`src/rtl/flop_cells.sv`:
```
// flop_cells: the storage primitives used by the reset controllers.
//   - WIDTH plain rising-edge D flops with synchronous reset
//   - WIDTH D flops with per-lane asynchronous active-high set
//   - a four-stage reset-stretch chain (two async-set stages, then two plain)
// Set always wins over reset and data. Synchronous reset clears every stage
// that is not being held by its set input.
module flop_cells #(
   parameter int WIDTH = 1
) (
   input  logic             clk,
   input  logic             reset,
   input  logic [WIDTH-1:0] d,
   output logic [WIDTH-1:0] q,
   input  logic [WIDTH-1:0] as_d,
   input  logic [WIDTH-1:0] as_set,
   output logic [WIDTH-1:0] as_q,
   input  logic             chain_set,
   output logic             chain_out
);

   // ------------------------------------------------------------------
   // Plain lanes
   // ------------------------------------------------------------------
   logic [WIDTH-1:0] q_reg;

   // Plain D flops: reset clears, otherwise capture d.
   always_ff @(posedge clk) begin
      if (reset) begin
         q_reg <= '0;
      end else begin
         q_reg <= d;
      end
   end

   assign q = q_reg;

   // ------------------------------------------------------------------
   // Async-set lanes: each lane has its own set, so each gets its own
   // process with its own set event.
   // ------------------------------------------------------------------
   for (genvar gi = 0; gi < WIDTH; gi++) begin : g_as_lane
      logic lane_set;
      logic lane_q_reg;

      assign lane_set = as_set[gi];

      // Set forces 1 immediately and holds it; on a clock edge with set
      // low the flop resets or captures its data.
      always_ff @(posedge clk or posedge lane_set) begin
         if (lane_set) begin
            lane_q_reg <= 1'b1;
         end else if (reset) begin
            lane_q_reg <= 1'b0;
         end else begin
            lane_q_reg <= as_d[gi];
         end
      end

      assign as_q[gi] = lane_q_reg;
   end

   // ------------------------------------------------------------------
   // Reset-stretch chain. Stage 1 has D tied low, so once chain_set falls
   // it drains a single 1 through stages 2..4; stage 2 being set as well
   // guarantees the output stays high for at least two cycles even for a
   // sub-cycle set pulse.
   // ------------------------------------------------------------------
   logic s1_reg;
   logic s2_reg;
   logic s3_reg;
   logic s4_reg;

   // Stage 1: async set, D tied to 0.
   always_ff @(posedge clk or posedge chain_set) begin
      if (chain_set) begin
         s1_reg <= 1'b1;
      end else begin
         // Reset and data both yield 0 here.
         s1_reg <= 1'b0;
      end
   end

   // Stage 2: async set, D = stage 1.
   always_ff @(posedge clk or posedge chain_set) begin
      if (chain_set) begin
         s2_reg <= 1'b1;
      end else if (reset) begin
         s2_reg <= 1'b0;
      end else begin
         s2_reg <= s1_reg;
      end
   end

   // Stages 3 and 4: plain synchronous flops completing the stretch.
   always_ff @(posedge clk) begin
      if (reset) begin
         s3_reg <= 1'b0;
         s4_reg <= 1'b0;
      end else begin
         s3_reg <= s2_reg;
         s4_reg <= s3_reg;
      end
   end

   assign chain_out = s4_reg;

endmodule

```
`config.mk`:
```
export PLATFORM = asap7
export DESIGN_NAME = flop_cells
export DESIGN_NICKNAME = d
export VERILOG_FILES = /design/src/rtl/flop_cells.sv
export SDC_FILE = /design/constraint.sdc
export NUM_CORES = 1
export LEC_CHECK = 0
export BUFFER_PORTS_ARGS = -buffer_cell BUFx2_ASAP7_75t_R
export CAP_MARGIN = 10
export CORE_AREA = 1.2 1.2 5.3 5.5
export CORNER = BC
export CTS_CLUSTER_SIZE = 16
export DETAILED_ROUTE_END_ITERATION = 8
export DIE_AREA = 0 0 6.5 6.7
export GPL_TIMING_DRIVEN = 0
export PLACE_DENSITY = 0.41
export SYNTH_ARGS = -nofsm -noshare
export SYNTH_HDL_FRONTEND = slang
export SYNTH_SLANG_ARGS = --single-unit
```
`constraint.sdc`:
```
# times in ps, capacitances in fF
create_clock -name clk -period 80 [get_ports clk]
set_input_delay 12 -clock clk [delete_from_list [all_inputs] [get_ports clk]]
set_output_delay 12 -clock clk [all_outputs]
set_load 3 [all_outputs]
```
After elaboration in Yosys (flattened, before gate mapping). Cells that the tools add are included.

Bits in registers: 6. Input port bits: 6. Output and inout port bits: 3.

Muxes and demuxes: 2.

Operators with widths (number): 2-to-1 mux 1 bit (2).

Logic depth before layout (Yosys ltp). Gate-level depths: netlist of the first run.

Word-level depth: 1. Depth in mapped cells: 2.

Worst setup path before layout of the first run. OpenSTA, ideal clock, no wires.

Path type: reg-to-reg. From: reg s2_reg. To: reg s3_reg. Library setup time: 15.3 ps. Arrival time: 45.9 ps. Required time: 64.7 ps. Slack: 18.8 ps. Stages on the path, launching flop included: 2. Buffers on the path: 0. Clock period less this slack: 61.2 ps. Path through: DFFASRHQNx1 -> NOR2x1.

RTL lines: from (decl) (RTL line 69) `logic s2_reg;`; from (signal assigned) (RTL line 90) `s2_reg <= s1_reg;`; to (signal assigned) (RTL line 100) `s3_reg <= s2_reg;`; to (decl) (RTL line 70) `logic s3_reg;`.

No word-level cell between the ends.

Worst setup path after layout of the first run.
From: reg g_as_lane[0].lane_q_reg (netlist: as_q). To: out as_q.

RTL lines: from (decl) (RTL line 43) `logic lane_q_reg;`; from (signal assigned) (RTL line 55) `lane_q_reg <= as_d[gi];`; to (decl) (RTL line 16) `output logic [WIDTH-1:0] as_q,`.

No word-level cell between the ends.

==> results of run 1 <==
-- final cells by class --
class                      count  area, sq um
tap                           30       0.8748
sequential                     6        2.012
clock buffer                   4       0.2916
timing repair buffer          15        1.137
multi-input combinational      5       0.5540
inverter                       6       0.2770
fill                          85        11.08
tie                            4       0.1750
-- layer usage --
metal | GRT usage | vias up
M2 | 0.01628 | 102
M4 | 0.03007 | 4
M1 | - | 86
M6 | 0 | 0
M3 | 0.03049 | 18
M5 | 0.006173 | 0
M7 | 0 | -
-- worst paths after layout --
path                                 from        end  cells past startpoint
worst max-delay path                 as_q       as_q                      2
worst min-delay path               as_set       as_q                      4
worst max register to register     s1_reg     s2_reg                      1
worst min register to register     s3_reg  chain_out                      1
max in group asynchronous       chain_set     s1_reg                      4
min in group clk                    reset     s2_reg                      3
-- logic make-up after synthesis --
| logic type | Yosys count | synth area share |
|---|---|---|
| other | 2 | 0.02985 |
| AND/OR/NAND/NOR | 5 | 0.1891 |
| buffers and inverters | 6 | 0.09453 |
| flip-flops | 6 | 0.6866 |
-- cells in the final DEF, fill, tap and decap left out --
cell	count
BUFx3	3
TIEHIx1	3
BUFx2	16
AND2x4	2
DFFHQNx1	3
INVx1	5
DFFASRHQNx1	3
INVx2	1
TIELOx1	1
NOR2x1	3
-- what timing repair did --
item,in CTS,in global routing
endpoints found under the hold margin,8,0
setup endpoints to repair,3,3
hold buffers,7,0
resized for setup,3,0
-- metrics by stage --
step | TNS (ps) | area [sq um] | utilization | power [W]
after floorplan | 0 | 3.018 | - | 0.0001191
after global placement | 0 | 4.476 | 0.2729 | 0.0001296
after detailed placement | 0 | 4.476 | 0.2729 | 0.0001299
after CTS | -49.63 | 5.322 | 0.3244 | 0.0002474
after global routing | -56.89 | 5.322 | 0.3244 | 0.0002532
final | -46.97 | 5.322 | 0.3244 | 0.0002453
-- power breakdown --
group | internal [W] | switching, W
Sequential | 0.000103 | 0.00000188
Combinational | 0.0000178 | 0.0000132
Clock | 0.0000656 | 0.0000437
Total | 0.000186 | 0.0000588
==> impl_metrics.json, run 1 <==
{
  "grtUsageTotal": 0.01641,
  "die_area_sq_um": 43.55,
  "finalCritPeriodShare": 1.231,
  "ys_types": 8,
  "overflow": 0,
  "final_cell_count_no_fill": 70,
  "grt_pass1_vias": 233,
  "fin_ws_ps": -18.49,
  "vias_per_cell": 3.000,
  "critPathTopFamily": "flip-flops",
  "yosysWarnings": 1,
  "endpoint_kind": "output port",
  "place_inst": 59,
  "wl_m4_um": 10,
  "rsz0062_at_grt": "yes",
  "critPathKind": "flip-flop to output port",
  "synth-seq-cells": 6,
  "netlist.top_cell.by_area": "DFFASRHQNx1",
  "leakagePower_nw": 2.343,
  "synth_most_common_cell": "INVx1",
  "avgSynthCellArea_sq_um": 0.1543,
  "slowest_delay_ps": 38,
  "wl_per_cell_um": 0.6000,
  "ir_drop_mv": 8.138,
  "timing.hold.ws_ps": 5.778,
  "status": "finished with violations",
  "relSlewSlack": 0.9422,
  "grt_max_degree": 5,
  "drive_gt1_frac": 0.5500,
  "crit_chain": "INVx1 > BUFx3",
  "crit_buf_inv": 2,
  "dr.pass1.iters": 1,
  "hold_viol": 0,
  "numClockSinks": 6,
  "clockBufferDepth": 2,
  "clock_latency_ps": 27,
  "synth_area_leaders": "DFFASRHQNx1, DFFHQNx1, AND2x4, NOR2x1, INVx1",
  "die_w_um": 6.500,
  "cts_setup_buffers": 0,
  "startpoint_type": "flip-flop",
  "tightest_slew_ps": 18.49,
  "required_ps": 68,
  "start_util": 0.1787,
  "nNetsFinal": 47,
  "route.m3.wl_um": 18,
  "die_y_um": 6.700,
  "clock_tree.root_cell": "BUFx2",
  "vias": 210,
  "cap_violations": 0,
  "min_period_ps": 98.49,
  "holdCritPathClass": "input pin to async pin",
  "setup_viol_count_final": 3,
  "synth_cells": 19,
  "cts_tree": "done",
  "dp_slack_ps": 8.504,
  "fmax_mhz": 10150,
  "synth_common_cells": "INVx1, DFFASRHQNx1, DFFHQNx1, NOR2x1, AND2x4",
  "cp_data_arrival_time_ps": 86,
  "portBuffers": 8,
  "power_density_nw_per_um2": 46090,
  "area_delta_synth_final_pct": 81.57,
  "synthArstFlopShare": 0.5000,
  "cp_slowest_cell": "DFFASRHQNx1",
  "cts_max_level": 1,
  "diodes": 0,
  "drt-m2-wl_um": 12,
  "rows": 15,
  "grt_pass1_wl_um": 78,
  "synth_area_sq_um": 2.931,
  "ys_seq_area_frac": 0.6866,
  "top_layer": "M5",
  "slew_violations": 0,
  "yosys_most_used_dff": "DFFHQNx1",
  "place.gp.congestion": 0.4499,
  "violations": "setup timing",
  "drc": 0,
  "finClkSkew_ps": 1.972,
  "synth_top_area_frac": 0.3881,
  "regToRegSetupSlack_ps": 16,
  "core_area_sq_um": 16.40,
  "ant_nets": 0,
  "io_pins": 9,
  "first_iter_violations": 0,
  "routed_wl_um": 42,
  "cp_max_fo": 1,
  "cts_made_buffers": 3,
  "path_clk_slew_ps": 9
}
Note: power is estimated with default switching activity, not from simulation.
==> run 2, diff against run 1 <==
--- a/config.mk
+++ b/config.mk
@@ -9,6 +9,7 @@
 export CAP_MARGIN = 10
 export CORE_AREA = 1.2 1.2 5.3 5.5
 export CORNER = BC
+export CTS_BUF_LIST = BUFx8_ASAP7_75t_R BUFx16f_ASAP7_75t_R
 export CTS_CLUSTER_SIZE = 16
 export DETAILED_ROUTE_END_ITERATION = 8
 export DIE_AREA = 0 0 6.5 6.7
==> impl_metrics.json, run 2 (same netlist as run 1, synthesis figures left out) <==
{
  "start_util": 0.1787,
  "cts_setup_buffers": 0,
  "cts_max_level": 1,
  "p_clk_frac": 0.617,
  "final_cell_area_sq_um": 5.599,
  "clock_latency_ps": 31,
  "rows": 15,
  "holdCritPathClass": "input pin to async pin",
  "grtUsageTotal": 0.01538,
  "required_ps": 68,
  "setup_viol_count_final": 3,
  "drc": 0,
  "swShare": 0.1791,
  "tightest_slew_ps": 18.47,
  "power_density_nw_per_um2": 63700,
  "drive_gt1_frac": 0.5250,
  "overflow": 0,
  "min_period_ps": 102.4,
  "ant_nets": 0,
  "diodes": 0,
  "cp_max_fo": 1,
  "final_common_cell": "BUFx2",
  "finalCritPeriodShare": 1.279,
  "rsz0062_at_grt": "yes",
  "clockBufferDepth": 2,
  "leakagePower_nw": 2.642,
  "grt_pass1_wl_um": 75,
  "clock_tree.root_cell": "BUFx8",
  "cap_violations": 0,
  "status": "finished with violations",
  "vias_per_cell": 2.900,
  "cts_made_buffers": 3,
  "dr.pass1.iters": 1,
  "vias": 203,
  "die_area_sq_um": 43.55,
  "p_total_w": 0.0003566,
  "path_clk_slew_ps": 7,
  "critPathKind": "flip-flop to output port",
  "slew_violations": 0,
  "dp_slack_ps": 8.504,
  "cp_data_arrival_time_ps": 90,
  "die_w_um": 6.500,
  "die_y_um": 6.700,
  "pwr-share-seq": 0.295,
  "finClkSkew_ps": 0.7796,
  "area_delta_synth_final_pct": 91.02,
  "cts_tree": "done",
  "nNetsFinal": 47,
  "p_int_w": 0.0002928,
  "ir_drop_mv": 19.69,
  "hold_viol": 0,
  "endpoint_kind": "output port",
  "relSlewSlack": 0.9423,
  "wl_per_cell_um": 0.5857,
  "first_iter_violations": 0,
  "fmax_mhz": 9770,
  "numClockSinks": 6,
  "violations": "setup timing",
  "grt_max_degree": 5,
  "place.gp.congestion": 0.4499,
  "net-switching-power_w": 0.00006389,
  "io_pins": 9,
  "comb_power_share": 0.087,
  "grt_pass1_vias": 223,
  "core_area_sq_um": 16.40,
  "routed_wl_um": 41,
  "placed_cell_area_sq_um": 4.476,
  "final_cell_mix": "BUFx2, INVx1",
  "fin_ws_ps": -22.36,
  "startpoint_type": "flip-flop",
  "portBuffers": 8
}
run 2: layout make-up:
| cell class | instances | area [sq um] |
|---|---|---|
| fillers | 84 | 10.80 |
| flip-flops and latches | 6 | 2.012 |
| repair buffers | 15 | 1.137 |
| well taps | 30 | 0.8748 |
| multi-input cells | 5 | 0.5540 |
| clock buffers | 3 | 0.5249 |
| inverters | 6 | 0.2770 |
| tie cells | 4 | 0.1750 |
| clock inverters | 1 | 0.04374 |
run 2: per-stage QoR:
step             util  hold slack [ps]  setup TNS, ps  cells
3_3_place_gp   0.2729            9.518              0     59
2_1_floorplan       -           -3.836              0     21
6_report       0.3413            1.763         -58.62     70
4_1_cts        0.3413            1.551         -60.26     70
3_5_place_dp   0.2729            9.736              0     59
5_1_grt        0.3413            4.341         -65.42     70
run 2: metal layers:
metal	vias to the layer above	part of all wire	track usage	wire, um
M4	2	0.24	0.03007	10
M5	0	0.024	0	1
M2	94	0.29	0.01628	12
M6	0	0	0	0
M3	20	0.41	0.03049	17
M7	-	0	0	0
M1	87	-	-	-
run 2: worst paths after layout:
kind                                start   endpoint  slack (ps)  cells after the start
worst max register to register     s1_reg     s2_reg          17                      1
max in group asynchronous       chain_set     s2_reg          58                      4
min in group clk                    reset     s3_reg           3                      3
worst max-delay path                 as_q       as_q         -22                      2
worst min-delay path               as_set       as_q           2                      4
worst min register to register     s3_reg  chain_out          34                      1
run 2: timing repair:
action / 4_1_cts / 5_1_grt
hold endpoints to repair: 8 / 0
gates resized for setup: 3 / 0
setup endpoints to repair: 3 / 3
hold buffers: 7 / 0
pin swaps: 0 / 0
run 2: worst max-delay path: stages, from the launching register on:
cell	delay, ps
DFFASRHQNx1	37
INVx1	8
BUFx3	15
run 2: power groups by stage:
stage / clock network, W / logic, W / registers (W)
CTS: 0.000223 / 0.0000313 / 0.000105
global route: 0.000226 / 0.0000331 / 0.000106
global placement: 0 / 0.0000226 / 0.000107
floorplan: 0 / 0.0000121 / 0.000107
detailed placement: 0 / 0.0000228 / 0.000107
finish: 0.000220 / 0.0000311 / 0.000105
==> run 3, diff against run 2 <==
--- a/config.mk
+++ b/config.mk
@@ -5,7 +5,7 @@
 export SDC_FILE = /design/constraint.sdc
 export NUM_CORES = 1
 export LEC_CHECK = 0
-export BUFFER_PORTS_ARGS = -buffer_cell BUFx2_ASAP7_75t_R
+export BUFFER_PORTS_ARGS = -buffer_cell BUFx4_ASAP7_75t_R
 export CAP_MARGIN = 10
 export CORE_AREA = 1.2 1.2 5.3 5.5
 export CORNER = BC
==> impl_metrics.json, run 3 (same netlist as run 1, synthesis figures left out) <==
{
  "startpoint_type": "flip-flop",
  "cts_tree": "done",
  "final_cell_count_no_fill": 70,
  "grt_pass1_wl_um": 84,
  "final_common_cell": "BUFx2",
  "clock_latency_ps": 32,
  "grtUsageTotal": 0.01795,
  "routed_wl_um": 42,
  "leakagePower_nw": 2.881,
  "clockBufferDepth": 2,
  "die_area_sq_um": 43.55,
  "hold_viol": 0,
  "power_density_nw_per_um2": 62150,
  "vias_per_cell": 2.957,
  "area_delta_synth_final_pct": 98.98,
  "min_period_ps": 103.9,
  "fin_ws_ps": -23.87,
  "violations": "setup timing",
  "final_cell_mix": "BUFx2, INVx1, BUFx4",
  "dp_hpwl_um": 35.80,
  "finalCritPeriodShare": 1.298,
  "numClockSinks": 6,
  "rows": 15,
  "grt_max_degree": 5,
  "holdCritPathClass": "input pin to flip-flop",
  "r2r-start": "s1_reg",
  "required_ps": 68,
  "startpoint": "as_q",
  "die_w_um": 6.500,
  "path_clk_slew_ps": 8,
  "finClkSkew_ps": 1.116,
  "slew_violations": 0,
  "nNetsFinal": 47,
  "drc": 0,
  "cap_violations": 0,
  "ant_nets": 0,
  "overflow": 0,
  "cts_setup_buffers": 0,
  "portBuffers": 8,
  "tightest_slew_ps": 17.89,
  "rsz0062_at_grt": "yes",
  "cp_data_arrival_time_ps": 92,
  "setup_viol_count_final": 3,
  "start_util": 0.1787,
  "dr.pass1.iters": 1,
  "first_iter_violations": 0,
  "place.gp.congestion": 0.4494,
  "diodes": 0,
  "core_area_sq_um": 16.40,
  "status": "finished with violations",
  "min-delay-start": "reset",
  "p_total_w": 0.0003624,
  "endpoint_kind": "output port",
  "fin_tns_setup_ps": -62.00,
  "relSlewSlack": 0.9441,
  "critPathKind": "flip-flop to output port",
  "dp_slack_ps": 5.415,
  "fmax_mhz": 9627,
  "ir_drop_mv": 12.02,
  "io_pins": 9,
  "grt_pass1_vias": 239,
  "die_y_um": 6.700,
  "vias": 207,
  "cts_made_buffers": 3,
  "clock_tree.root_cell": "BUFx8",
  "place_inst": 59,
  "cts_max_level": 1,
  "cp_max_fo": 1,
  "drive_gt1_frac": 0.5250,
  "wl_per_cell_um": 0.6000
}
[run 3: changes by cell type in the layout (fill, tap and decap cells not counted)]
cell,delta
BUFx4,+5
BUFx4f,+3
BUFx2,-5
BUFx3,-3
[run 3: worst paths after layout]
check	depth (start not counted)	slack [ps]	end
worst min-delay path	3	5	s2_reg
worst max-delay path	2	-24	as_q
min in group asynchronous	4	7	as_q
max in group asynchronous	4	53	s1_reg
worst min register to register	1	34	chain_out
worst max register to register	1	17	s2_reg
[run 3: per-layer routing]
metal / GRT usage / up-vias / wire length [um] / share of wire
M6: 0 / 0 / 0 / 0
M4: 0.03007 / 8 / 10 / 0.24
M3: 0.02591 / 12 / 15 / 0.36
M2: 0.02397 / 101 / 13 / 0.31
M5: 0.01235 / 0 / 2 / 0.048
M7: 0 / - / 0 / 0
M1: - / 86 / - / -
[run 3: per-stage QoR]
stage,utilization,hold slack (ps),instance area (sq um)
after detailed placement,0.2871,17.04,4.709
after floorplan,-,-3.836,3.018
after global routing,0.3556,5.322,5.832
after CTS,0.3556,4.684,5.832
final,0.3556,4.504,5.832
after global placement,0.2871,15.36,4.709
[run 3: final cells by class]
| class | count | area, sq um |
|---|---|---|
| fill | 93 | 10.57 |
| sequential | 6 | 2.012 |
| multi-input combinational | 5 | 0.5540 |
| clock inverter | 1 | 0.04374 |
| tie | 4 | 0.1750 |
| clock buffer | 3 | 0.5249 |
| inverter | 6 | 0.2770 |
| tap | 30 | 0.8748 |
| timing repair buffer | 15 | 1.371 |
[run 3: report_power, final]
group          switching [W]  internal (W)
sequential        0.00000189      0.000103
combinational      0.0000135     0.0000219
clock              0.0000502      0.000171
[run 3: critical path, cell delays in order (launching register included)]
cell and delay [ps]:
DFFASRHQNx1 37, INVx1 9, BUFx4f 14
[run 3: timing repair]
action                                  in CTS  in global routing
resized for setup                            3                  0
hold endpoints to repair                     8                  0
hold buffers                                 7                  0
endpoints found under the setup margin       3                  3
